## config.mk

```make
export PLATFORM = asap7
export DESIGN_NAME = dram_lut_rd_valid_mon_flat
export DESIGN_NICKNAME = d
export VERILOG_FILES = /design/src/rtl/dram_lut_rd_valid_mon_if.sv /design/src/rtl/dram_lut_rd_valid_mon.sv /design/src/flat_wrapper.sv
export SDC_FILE = /design/constraint.sdc
export NUM_CORES = 1
export LEC_CHECK = 0
export ABC_AREA = 1
export BUFFER_PORTS_ARGS = -buffer_cell BUFx2_ASAP7_75t_R
export CORE_ASPECT_RATIO = 0.75
export CORE_UTILIZATION = 47
export CORNER = BC
export DETAILED_ROUTE_END_ITERATION = 12
export PLACE_DENSITY_LB_ADDON = 0.08
export SETUP_SLACK_MARGIN = 2.0
export SKIP_CTS_REPAIR_TIMING = 1
export SYNTH_ARGS = -nofsm -noshare
export SYNTH_HDL_FRONTEND = slang
export SYNTH_SLANG_ARGS = --single-unit
```

## constraint.sdc

```tcl
# times in ps, capacitances in fF
create_clock -name user_clk -period 256 [get_ports user_clk]
set_input_delay 12.8 -clock user_clk [delete_from_list [all_inputs] [get_ports user_clk]]
set_output_delay 12.8 -clock user_clk [all_outputs]
set_load 1 [all_outputs]
```

## src/rtl/dram_lut_rd_valid_mon_if.sv

```systemverilog
// dram_lut_rd_valid_mon_if: sweep control, read strobes and status word of the LUT read monitor
interface dram_lut_rd_valid_mon_if;
  logic        start;
  logic        rd_req;
  logic        rd_valid;
  logic        busy;
  logic        done;
  logic [31:0] user_data_out;
  modport master (output start, rd_req, rd_valid, input busy, done, user_data_out);
  modport slave (input start, rd_req, rd_valid, output busy, done, user_data_out);
endinterface

```

## src/rtl/dram_lut_rd_valid_mon.sv

```systemverilog
// dram_lut_rd_valid_mon: counts LUT read requests/returns of one sweep, flags faults, packs a status word
module dram_lut_rd_valid_mon #(
  parameter int LUT_DEPTH = 1024,
  parameter int OUT_MAX   = 255,
  parameter int TIMEOUT   = 4096
) (
  input logic                     user_clk,
  input logic                     user_rst,
  dram_lut_rd_valid_mon_if.slave  bus
);
  localparam int TW = $clog2(TIMEOUT + 1);
  typedef enum logic [1:0] {IDLE, RUN, DRAIN, DONE} state_e;
  state_e          state_q, state_d, es;
  logic [15:0]     req_cnt_q, req_cnt_d, valid_cnt_q, valid_cnt_d, b_req, b_valid;
  logic [7:0]      out_q, out_d, b_out;
  logic [TW-1:0]   tmr_q, tmr_d, b_tmr;
  logic            uf_q, uf_d, ov_q, ov_d, to_q, to_d;
  logic            act, acc, vld, tmo;
  logic [31:0]     dout_q;
  // start acts as a clear in front of normal RUN processing, so same-cycle strobes count after it
  always_comb begin
    es = bus.start ? RUN : state_q;
    b_req = bus.start ? '0 : req_cnt_q;
    b_valid = bus.start ? '0 : valid_cnt_q;
    b_out = bus.start ? '0 : out_q;
    b_tmr = bus.start ? '0 : tmr_q;
    act = es == RUN || es == DRAIN;
    acc = es == RUN && bus.rd_req;
    vld = act && bus.rd_valid;
    req_cnt_d = b_req + 16'(acc);
    valid_cnt_d = vld && b_valid != 16'hFFFF ? b_valid + 16'd1 : b_valid;
    out_d = acc && !vld ? (b_out == 8'(OUT_MAX) ? b_out : b_out + 8'd1) :
            vld && !acc && b_out != 8'd0 ? b_out - 8'd1 : b_out;
    tmr_d = !act || vld || b_out == 8'd0 ? '0 : b_tmr + TW'(1);
    tmo = act && tmr_d == TW'(TIMEOUT);
    uf_d = (uf_q && !bus.start) || (vld && !acc && b_out == 8'd0);
    ov_d = (ov_q && !bus.start) || (es == DRAIN && bus.rd_req) ||
           (acc && !vld && b_out == 8'(OUT_MAX));
    to_d = (to_q && !bus.start) || tmo;
    state_d = tmo ? DONE :
              acc && req_cnt_d == 16'(LUT_DEPTH) ? DRAIN :
              es == DRAIN && b_out == 8'd0 ? DONE : es;
  end
  assign bus.busy = state_q == RUN || state_q == DRAIN;
  assign bus.done = state_q == DONE;
  assign bus.user_data_out = dout_q;
  always_ff @(posedge user_clk) begin
    if (user_rst) begin
      state_q <= IDLE;
      req_cnt_q <= '0;
      valid_cnt_q <= '0;
      out_q <= '0;
      tmr_q <= '0;
      uf_q <= 1'b0;
      ov_q <= 1'b0;
      to_q <= 1'b0;
      dout_q <= '0;
    end else begin
      state_q <= state_d;
      req_cnt_q <= req_cnt_d;
      valid_cnt_q <= valid_cnt_d;
      out_q <= out_d;
      tmr_q <= tmr_d;
      uf_q <= uf_d;
      ov_q <= ov_d;
      to_q <= to_d;
      dout_q <= {bus.done, bus.busy, uf_q, ov_q, to_q, state_q, 1'b0, out_q, valid_cnt_q};
    end
  end
endmodule

```

## src/flat_wrapper.sv

```systemverilog
// flat-port wrapper written by rule: the top's interface ports become plain ports
module dram_lut_rd_valid_mon_flat 
#(
  parameter int LUT_DEPTH = 1024,
  parameter int OUT_MAX   = 255,
  parameter int TIMEOUT   = 4096
)
  (user_clk, user_rst, bus_start, bus_rd_req, bus_rd_valid, bus_busy, bus_done, bus_user_data_out);
  dram_lut_rd_valid_mon_if bus_i ();
  input logic user_clk;
  input logic user_rst;
  input wire logic [$bits(bus_i.start)-1:0] bus_start;
  input wire logic [$bits(bus_i.rd_req)-1:0] bus_rd_req;
  input wire logic [$bits(bus_i.rd_valid)-1:0] bus_rd_valid;
  output wire logic [$bits(bus_i.busy)-1:0] bus_busy;
  output wire logic [$bits(bus_i.done)-1:0] bus_done;
  output wire logic [$bits(bus_i.user_data_out)-1:0] bus_user_data_out;
  assign bus_i.start = bus_start;
  assign bus_i.rd_req = bus_rd_req;
  assign bus_i.rd_valid = bus_rd_valid;
  assign bus_busy = bus_i.busy;
  assign bus_done = bus_i.done;
  assign bus_user_data_out = bus_i.user_data_out;
  dram_lut_rd_valid_mon #(.LUT_DEPTH(LUT_DEPTH), .OUT_MAX(OUT_MAX), .TIMEOUT(TIMEOUT)) u_core (.user_clk(user_clk), .user_rst(user_rst), .bus(bus_i));
endmodule
```

After elaboration in Yosys (flattened, before gate mapping)

Cells that the tools add are included.

Output and inout bits: 34
Input bits: 5
Register bits after elaboration: 90
Bits in latches: 0
Memories: 0
Memory bits (writable): 0
Bits in read-only memories: 0
Logic and storage cells: 66

Muxes and demuxes: 13
Bitwise gates (word level): 0
Shifts and indexed selects: 0
Eq/ne operators: 9
Reductions and logical operators: 29
$add $sub $neg: 5
Divide/modulo/power cells: 0
Magnitude comparators: 0
Multiply operators: 0

Operator list:

| kind                                                                | count |
|---|---|
| 16-bit 2-to-1 mux                                                   | 3 |
| 8-bit 2-to-1 mux                                                    | 4 |
| 13-bit 2-to-1 mux                                                   | 2 |
| 16-bit by 1-bit adder with 16-bit output                            | 1 |
| 16-bit by 1-bit adder with 16-bit output (second input constant)    | 1 |
| 16-bit by 11-bit == test with 1-bit output (second input constant)  | 1 |
| 16-bit inequality test (second input constant)                      | 1 |
| 1-bit logical AND                                                   | 15 |
| 13-bit by 1-bit adder with 13-bit output (second input constant)    | 1 |
| 13-bit == test (second input constant)                              | 1 |
| 8-bit by 1-bit adder with 8-bit output (second input constant)      | 1 |
| 8-bit == test (second input constant)                               | 1 |
| 8-bit zero test                                                     | 1 |
| 1-bit logical OR                                                    | 8 |
| 2-bit 2-to-1 mux                                                    | 4 |
| 8-bit nonzero test                                                  | 1 |
| 8-bit by 1-bit subtractor with 8-bit output (second input constant) | 1 |
| 2-bit == test (second input constant)                               | 3 |
| 2-bit by 1-bit == test with 1-bit output (second input constant)    | 2 |
| 1-bit zero test                                                     | 4 |

Depth between registers and ports, before layout

Gate-level depths: netlist of the first run.

Depth after elaboration: 10
Gate-level depth with buffers: 14
Mapped depth without buffers: 13

Worst setup path after synthesis of the first run

Ideal clock, no wire load.

Kind: register to register
Start point: register u_core.state_q[0]
End point: register u_core.state_q[1]
Cell stages (with the launch flop): 13
Setup time: 14.7 ps
Period minus slack after synthesis: 224.6 ps
Path slack: 31.4 ps
Buffers on the path: 0
Data arrival time: 209.8 ps
Required time: 241.3 ps
Path through: DFFHQNx1 -> INVx1 -> NOR2x2 -> NOR2x2 -> NAND3x2 -> INVx4 -> NAND2x2 -> XNOR2x2 -> NOR2x2 -> NAND2x1 -> NOR2x1 -> NAND2x1 -> AOI21x1

Cells in the longest elaborated chain, start to end: 10
Elaborated cells between the ends (all ways): 19
Classes of those cells: add/sub: 1; eq/ne: 4; mux: 5; reduce/logical: 9

Ends and longest elaborated chain:

| what                                                                             | line                        | text |
|---|---|---|
| from (decl)                                                                      | dram_lut_rd_valid_mon.sv:13 | `state_e state_q, state_d, es;` |
| from (signal assigned)                                                           | dram_lut_rd_valid_mon.sv:59 | `state_q <= state_d;` |
| 2-bit 2-to-1 mux (*)                                                             | dram_lut_rd_valid_mon.sv:22 | `es = bus.start ? RUN : state_q;` |
| branches (longest 8 deep; another with 16-bit by 1-bit adder with 16-bit output) | --                          |  |
| 2-bit 2-to-1 mux (*)                                                             | dram_lut_rd_valid_mon.sv:40 | `state_d = tmo ? DONE :` |

Mark *: on every way between the ends.
A chain may end at the register's enable or synchronous reset.

Worst setup path in the final report of the first run

Same ends and word-level chain as after synthesis.

==> results of run 1 <==
-- critical path, cell delays in order (launching register included) --
cell	delay, ps
DFFHQNx1	53
INVx1	16
NOR2x2	14
NOR2x2	18
NAND3x2	28
INVx4	12
NAND2x2	11
XNOR2x2	30
NOR2x2	10
NAND2x1	8
NOR2x1	10
NAND2x1	8
AOI21x1	9
-- where the power goes --
part | switching [uW] | leakage [uW] | internal, uW | total [uW]
combinational | 62.3 | 0.0296 | 37.3 | 99.6
clock | 204 | 0.00163 | 159 | 363
sequential | 6.77 | 0.0146 | 532 | 538
total | 273 | 0.0459 | 728 | 1000
-- state kept, by name (all words and copies together), names as in the netlist --
signal	count
u_core.ov_q	1
u_core.req_cnt_q	16
u_core.uf_q	1
u_core.bus.user_data_out	31
u_core.state_q	2
u_core.valid_cnt_q	16
u_core.to_q	1
u_core.out_q	8
u_core.tmr_q	13
-- metal layers --
layer,global-route usage,vias to the layer above
M7,0,-
M6,0,0
M5,0.02246,0
M4,0.02509,31
M3,0.1403,154
M2,0.1745,2327
M1,-,1853
-- cell type report --
class,instances,area [um2]
multi-input cells,352,36.57
well taps,76,2.216
clock buffers,11,1.429
inverters,111,4.957
fillers,792,67.02
tie cells,1,0.04374
clock inverters,5,0.7582
flip-flops and latches,89,25.95
repair buffers,55,4.549
-- per-stage QoR --
stage / power (uW) / cells / setup WS [ps]
4_1_cts: 1008 / 699 / 14.57
5_1_grt: 1030 / 700 / 4.379
3_5_place_dp: 659.3 / 683 / 15.44
6_report: 1001 / 700 / 13.75
2_1_floorplan: 645.8 / 572 / 31.44
3_3_place_gp: 659.5 / 683 / 15.98
-- cell families (layout without fill, tap and decap cells) --
logic type	after synthesis	count (layout)	share of synthesized area
AO/OA/AOI/OAI	87	87	0.1364
XOR/XNOR	12	12	0.02788
AND/OR/NAND/NOR	253	253	0.3613
other	1	1	0.0006288
buffers and inverters	130	182	0.1006
flip-flops	89	89	0.3731
-- path summary, 6_finish.rpt --
kind,startpoint,cells after the start,end
max,u_core.state_q[0]$_SDFF_PP0_,12,u_core.state_q[1]$_SDFF_PP0_
min,user_rst,3,u_core.state_q[1]$_SDFF_PP0_
max reg2reg,u_core.state_q[0]$_SDFF_PP0_,12,u_core.state_q[1]$_SDFF_PP0_
min reg2reg,u_core.uf_q$_SDFF_PP0_,1,u_core.bus.user_data_out[29]$_SDFF_PP0_
-- cell usage after synthesis, types with 4 or more instances --
cell type  instances
INVx1            106
NOR2x1           104
DFFHQNx1          89
NAND2x1           55
AND2x2            23
AOI21x1           20
AND3x1            19
AO21x1            19
OA21x2            19
OAI21x1           18
NOR3x1            12
NAND3x1           11
BUFx2             10
XOR2x2             9
NOR2x2             7
BUFx6f             5
OA211x2            5
INVx2              4
OR5x1              4
==> results.yml, run 1 <==
floorplan:
  io_pins: 39
  chipHeight_um: 12.54
  core_um2: 143.5
  die_area_um2: 201.1
  rows: 38
  initial_core_util: 0.4848
  die_w_um: 16.05
cells_and_area:
  layout_common_cells: "INVx1 (106), NOR2x1 (104), DFFHQNx1 (89)"
  stdcell_area_um2: 76.47
  drive_above_1_share: 0.2420
  diodes: 0
  area_growth_pct: 9.935
  fin_nets: 624
  utilization: 0.5329
  final_common_cell: "INVx1"
clocking:
  clk_latency_ps: 51
  clock_sinks: 89
  clk_pin_slew_ps: 22
  htree_levels: 3
  cts_tree: "built"
  cts_buffers: 9
  clk_path_buf_depth: 2
  cts-root-buf: "BUFx4"
timing:
  worstMarginPinSlew_ps: 136.1
  finalCriticalPeriod_ps: 242.3
  timing.hold.ws_ps: 2.007
  period_share: 0.9463
  setup_tns_ps: 0
  timing.fmax_ghz: 4.128
  drv_slew: 0
  slew_headroom: 0.5747
  hold_viol_final: 0
  final-setup-viol-count: 0
  rsz0062_at_grt: "no"
  skew_ps: 4.499
routing:
  vias_per_cell: 6.236
  dr_wl_m3_um: 511
  drt-pass1-iter-count: 3
  wl_per_cell_um: 1.636
  drtIter0Drc: 86
  drt_wl_total_mm: 1.145
  vias: 4365
  wl_m4_um: 70
  drc: 0
  highest_layer: "M5"
  drtAntennaViolNets: 0
  m2_length_um: 534
setup_path:
  critPathKind: "reg -> reg"
  ff2ff_setup_slack_ps: 14
  arrival_ps: 281
  critPathRequiredTime_ps: 294
  cp_max_fo: 7
  start_kind: "flip-flop"
  end_kind: "flip-flop"
yosys:
  synth.avg_cell_area_um2: 0.1216
  synth_area_leaders: "DFFHQNx1 (37%), NOR2x1 (13%), NAND2x1 (6.9%)"
  synthArstFlopShare: 0
  ys_types: 38
  synth_warnings: 1
  synth.top_cell.area_share: 0.3731
  syn_area_um2: 69.56
  syn_inst: 572
  ys_seq_elements: 89
  yosysTopAreaCell: "DFFHQNx1"
  ys_seq_area_frac: 0.3731
  synth_top_flop_cell: "DFFHQNx1"
  synthesis.nets: 577
place:
  port_buffers: 37
  dpl-instance-area_um2: 74.21
  gp_congestion: 0.5579
  dp_hpwl_um: 870.9
job:
  maxCapViolCount: 0
power:
  powerDensity_nw_per_um2: 13090
  peakVddDrop_mv: 3.643
  p_leak_uw: 0.04588
global_routing:
  grt_pass1_vias: 4179
  grt.total_usage: 0.07411
  overflow: 0
  grt_pass1_wl_mm: 1.916
  grt_max_degree: 55
outcome:
  status: "finished, final reports clean"
min_path:
  hold_path_class: "in -> reg"
Power figures use the tool's default switching activity.
==> inputs of run 2 (changes only) <==
--- a/config.mk
+++ b/config.mk
@@ -5,7 +5,6 @@
 export SDC_FILE = /design/constraint.sdc
 export NUM_CORES = 1
 export LEC_CHECK = 0
-export ABC_AREA = 1
 export BUFFER_PORTS_ARGS = -buffer_cell BUFx2_ASAP7_75t_R
 export CORE_ASPECT_RATIO = 0.75
 export CORE_UTILIZATION = 47
==> results.yml, run 2 <==
routing:
  drc: 0
  drtIter0Drc: 67
  dr_wl_m3_um: 492
  wl_m4_um: 78
  drtAntennaViolNets: 0
  drt_wl_total_mm: 1.119
  drt-pass1-iter-count: 3
  wl_per_cell_um: 1.820
  vias: 4162
  vias_per_cell: 6.767
  m2_length_um: 515
job:
  maxCapViolCount: 0
cells_and_area:
  multi_input_area_um2: 32.88
  fin_nets: 544
  layout_common_cells: "DFFHQNx1 (89), NOR2x1 (68), INVx1 (56)"
  final_common_cell: "DFFHQNx1"
  diodes: 0
  fillers: 652
  seq_area_um2: 25.95
  largest_reg_flops: 31
  area_growth_pct: 13.29
  drive_above_1_share: 0.3389
yosys:
  ys_seq_elements: 89
  synth_warnings: 1
  synth.avg_cell_area_um2: 0.1313
  synth.top_cell.area_share: 0.4100
  ys_types: 31
  syn_inst: 482
  synth_top_flop_cell: "DFFHQNx1"
  synthXorXnorAreaFrac: 0.06588
  yosys.area_share.simple: 0.3202
  yosysMostFrequentCell: "DFFHQNx1"
  synthArstFlopShare: 0
  yosysTopAreaCell: "DFFHQNx1"
  synth_comb_area_leader: "simple AND/OR/NAND/NOR gates"
  synth_compound_area_frac: 0.1334
  synth_area_leaders: "DFFHQNx1 (41%), NOR2x1 (9.4%), XNOR2x2 (4.6%)"
  yosys-top-cells-count: "DFFHQNx1 (89), NOR2x1 (68), INVx1 (56)"
  synth_fa_ha_area_frac: 0
  syn_area_um2: 63.29
  synthesis.nets: 487
  ys_seq_area_frac: 0.4100
timing:
  worstMarginPinSlew_ps: 95.22
  hold_viol_final: 0
  final-setup-viol-count: 0
  finalCriticalPeriod_ps: 230.0
  period_share: 0.8986
  timing.hold.ws_ps: 6.127
  drv_slew: 0
  skew_ps: 3.374
  setup_tns_ps: 0
  rsz0062_at_grt: "no"
  slew_headroom: 0.7025
  timing.fmax_ghz: 4.347
global_routing:
  grt_pass1_vias: 3783
  grt_pass1_wl_mm: 1.817
  overflow: 0
  grt.total_usage: 0.07554
  grt_max_degree: 41
floorplan:
  chipHeight_um: 12.05
  die_area_um2: 185.5
  rows: 36
  initial_core_util: 0.4882
  core_um2: 129.6
  io_pins: 39
  die_w_um: 15.40
power:
  p_leak_uw: 0.04535
  powerDensity_nw_per_um2: 14540
  peakVddDrop_mv: 4.560
clocking:
  htree_levels: 3
  cts-root-buf: "BUFx4"
  clock_sinks: 89
  cts_buffers: 9
  clk_latency_ps: 50
  clk_pin_slew_ps: 21
  cts_tree: "built"
  clk_path_buf_depth: 2
place:
  port_buffers: 37
  dp_hpwl_um: 823.7
  gp_congestion: 0.5262
setup_path:
  critPathKind: "reg -> reg"
  critPathRequiredTime_ps: 297
  cp_max_fo: 4
  end_kind: "flip-flop"
  arrival_ps: 271
  start_kind: "flip-flop"
outcome:
  status: "finished, final reports clean"
min_path:
  hold_path_class: "in -> reg"
## run 2: logic make-up after synthesis
group / count (synthesis)
buf+inv: 81
flops: 89
simple gates: 215
xor+xnor: 26
compound gates: 70
other cells: 1
## run 2: final timing paths
| path | from | to | slack [ps] | cells past startpoint |
|---|---|---|---|---|
| worst min register to register | u_core.uf_q$_SDFF_PP0_ | u_core.bus.user_data_out[29]$_SDFF_PP0_ | 35 | 1 |
| worst min-delay path | bus_rd_req | u_core.out_q[3]$_SDFF_PP0_ | 6 | 3 |
| worst max register to register | u_core.tmr_q[2]$_SDFF_PP0_ | u_core.state_q[0]$_SDFF_PP0_ | 26 | 6 |
| worst max-delay path | u_core.tmr_q[2]$_SDFF_PP0_ | u_core.state_q[0]$_SDFF_PP0_ | 26 | 6 |
## run 2: where the power goes
| part | internal (uW) | switching (uW) | total (uW) |
|---|---|---|---|
| logic | 38.1 | 51.8 | 90.0 |
| registers | 531 | 6.38 | 537 |
| clock network | 223 | 193 | 416 |
| total | 792 | 251 | 1040 |
## run 2: area by class of cell
cell class / instances / share of cell area
clock buffer: 12 / 0.02826
tap: 72 / 0.02928
multi-input combinational: 311 / 0.4585
clock inverter: 3 / 0.006913
timing repair buffer: 71 / 0.08032
sequential: 89 / 0.3619
tie: 1 / 0.0006100
inverter: 56 / 0.03416
## run 2: layer usage
metal,share of wire,vias to the layer above,global-route usage
M1,-,1724,-
M2,0.46,2206,0.1864
M7,0,-,0
M3,0.44,194,0.1328
M6,0,0,0
M5,0.029,0,0.02174
M4,0.070,38,0.03032
## run 2: per-stage QoR
stage / setup WS, ps / std cells / area [um2] / util / power [uW]
final: 25.96 / 615 / 71.70 / 0.5531 / 1043
after detailed placement: 13.47 / 598 / 69.04 / 0.5325 / 648.0
after global routing: 20.28 / 615 / 71.70 / 0.5531 / 1069
after CTS: 26.85 / 613 / 71.56 / 0.5520 / 1049
after floorplan: 24.80 / 482 / 63.29 / - / 630.1
after global placement: 14.45 / 598 / 69.04 / 0.5325 / 647.8
## run 2: critical path, cell delays in order, from the launching register on
cell,delay [ps]
DFFHQNx1,48
OR4x1,33
OR4x1,36
OR4x1,33
OR4x1,38
AO21x1,22
AOI21x1,9
==> inputs of run 3 (changes only) <==
--- a/config.mk
+++ b/config.mk
@@ -11,6 +11,7 @@
 export CORNER = BC
 export DETAILED_ROUTE_END_ITERATION = 12
 export PLACE_DENSITY_LB_ADDON = 0.08
+export REMOVE_ABC_BUFFERS = 1
 export SETUP_SLACK_MARGIN = 2.0
 export SKIP_CTS_REPAIR_TIMING = 1
 export SYNTH_ARGS = -nofsm -noshare
==> results.yml, run 3 (synthesized netlist as in run 2, its figures left out) <==
outcome:
  status: "finished, final reports clean"
cells_and_area:
  layout_common_cells: "DFFHQNx1 (89), NOR2x1 (68), INVx1 (56)"
  final_common_cell: "DFFHQNx1"
  final_cells: 615
  diodes: 0
  fillers: 668
  fin_nets: 543
  area_growth_pct: 13.64
  largest_reg_flops: 31
  drive_above_1_share: 0.3389
  utilization: 0.5548
routing:
  drc: 0
  drtIter0Drc: 133
  vias: 4117
  dr_wl_m3_um: 493
  vias_per_cell: 6.694
  wl_per_cell_um: 1.732
  m2_length_um: 475
  drt-pass1-iter-count: 4
  wl_m4_um: 68
  drt_wl_total_mm: 1.065
  drtAntennaViolNets: 0
setup_path:
  start_kind: "flip-flop"
  worst-path-buf-inv: 1
  end_kind: "flip-flop"
  critPathKind: "reg -> reg"
  crit_slowest_cell: "OR5x1"
  crit_family: "simple AND/OR/NAND/NOR gates"
  critPathRequiredTime_ps: 297
  cp_cell_sequence: "OR2x2 -> OR5x1 -> BUFx3 -> OR4x1 -> AO21x1 -> AND5x1 -> AOI21x1"
  ff2ff_setup_slack_ps: 23
  slowest_delay_ps: 56
  cp_max_fo: 10
  arrival_ps: 274
floorplan:
  chipHeight_um: 12.05
  die_w_um: 15.40
  io_pins: 39
  die_area_um2: 185.5
  initial_core_util: 0.4882
  core_um2: 129.6
  rows: 36
timing:
  final-setup-viol-count: 0
  worstMarginPinSlew_ps: 70.47
  timing.fmax_ghz: 4.289
  timing.hold.ws_ps: 2.278
  slew_headroom: 0.7798
  drv_slew: 0
  skew_ps: 3.303
  setup_tns_ps: 0
  period_share: 0.9107
  rsz0062_at_grt: "no"
  finalCriticalPeriod_ps: 233.1
  hold_viol_final: 0
global_routing:
  grt.total_usage: 0.07297
  grt_max_degree: 32
  overflow: 0
  grt_pass1_wl_mm: 1.784
  grt_pass1_vias: 3880
power:
  power_uw: 1101
  powerDensity_nw_per_um2: 15310
  p_leak_uw: 0.04558
  peakVddDrop_mv: 5.360
clocking:
  cts_buffers: 9
  clk_path_buf_depth: 2
  cts_tree: "built"
  clk_latency_ps: 49
  cts-root-buf: "BUFx4"
  clk_pin_slew_ps: 21
  htree_levels: 3
  clock_sinks: 89
min_path:
  hold_path_class: "in -> reg"
place:
  dp_hpwl_um: 781.1
  gp_congestion: 0.5791
  port_buffers: 37
  placedCellCount: 597
job:
  maxCapViolCount: 0
==> run 3: cell count changes in the layout (fill, tap and decap cells not counted) <==
cell | before | now
BUFx3 | 30 | 28
BUFx24 | 2 | 3
BUFx4f | 0 | 1
BUFx6f | 2 | 3
CKINVDCx5p33 | 1 | 0
INVx5 | 1 | 0
INVx6 | 0 | 1
==> run 3: cell type report <==
type,count,area [um2],area share
multi-input combinational,311,32.88,0.4571
sequential,89,25.95,0.3608
timing repair buffer,70,5.730,0.07967
clock buffer,14,2.581,0.03588
inverter,56,2.449,0.03406
tap,72,2.100,0.02919
clock inverter,2,0.1895,0.002635
tie,1,0.04374,0.0006081
==> run 3: worst paths after layout <==
kind,start,end,depth (start not counted)
worst min-delay path,user_rst,u_core.bus.user_data_out[18]$_SDFF_PP0_,4
worst max-delay path,u_core.req_cnt_q[0]$_SDFF_PP0_,u_core.state_q[0]$_SDFF_PP0_,7
worst max register to register,u_core.req_cnt_q[0]$_SDFF_PP0_,u_core.state_q[0]$_SDFF_PP0_,7
worst min register to register,u_core.uf_q$_SDFF_PP0_,u_core.bus.user_data_out[29]$_SDFF_PP0_,1
==> run 3: worst reg2reg max path: stages (launching register included) <==
cell and delay [ps]:
DFFHQNx1 45, OR2x2 20, OR5x1 56, BUFx3 29
OR4x1 27, AO21x1 20, AND5x1 22, AOI21x1 8
==> run 3: routing by layer <==
layer | up-vias | track usage | part of all wire
M4 | 37 | 0.02676 | 0.064
M5 | 0 | 0.02262 | 0.026
M6 | 0 | 0 | 0
M2 | 2191 | 0.1715 | 0.45
M7 | - | 0 | 0
M1 | 1723 | - | -
M3 | 166 | 0.1362 | 0.46
==> run 3: power by group <==
group	internal [uW]	switching, uW
Clock	281	193
Sequential	531	6.26
Combinational	38.8	51.1
Total	850	251
==> run 3: stage by stage <==
| step | cell area [um2] | setup WS (ps) |
|---|---|---|
| after floorplan | 61.32 | 3.566 |
| after global placement | 69.01 | 13.76 |
| after detailed placement | 69.01 | 10.67 |
| after CTS | 71.78 | 23.57 |
| after global routing | 71.92 | 16.81 |
| final | 71.92 | 22.87 |
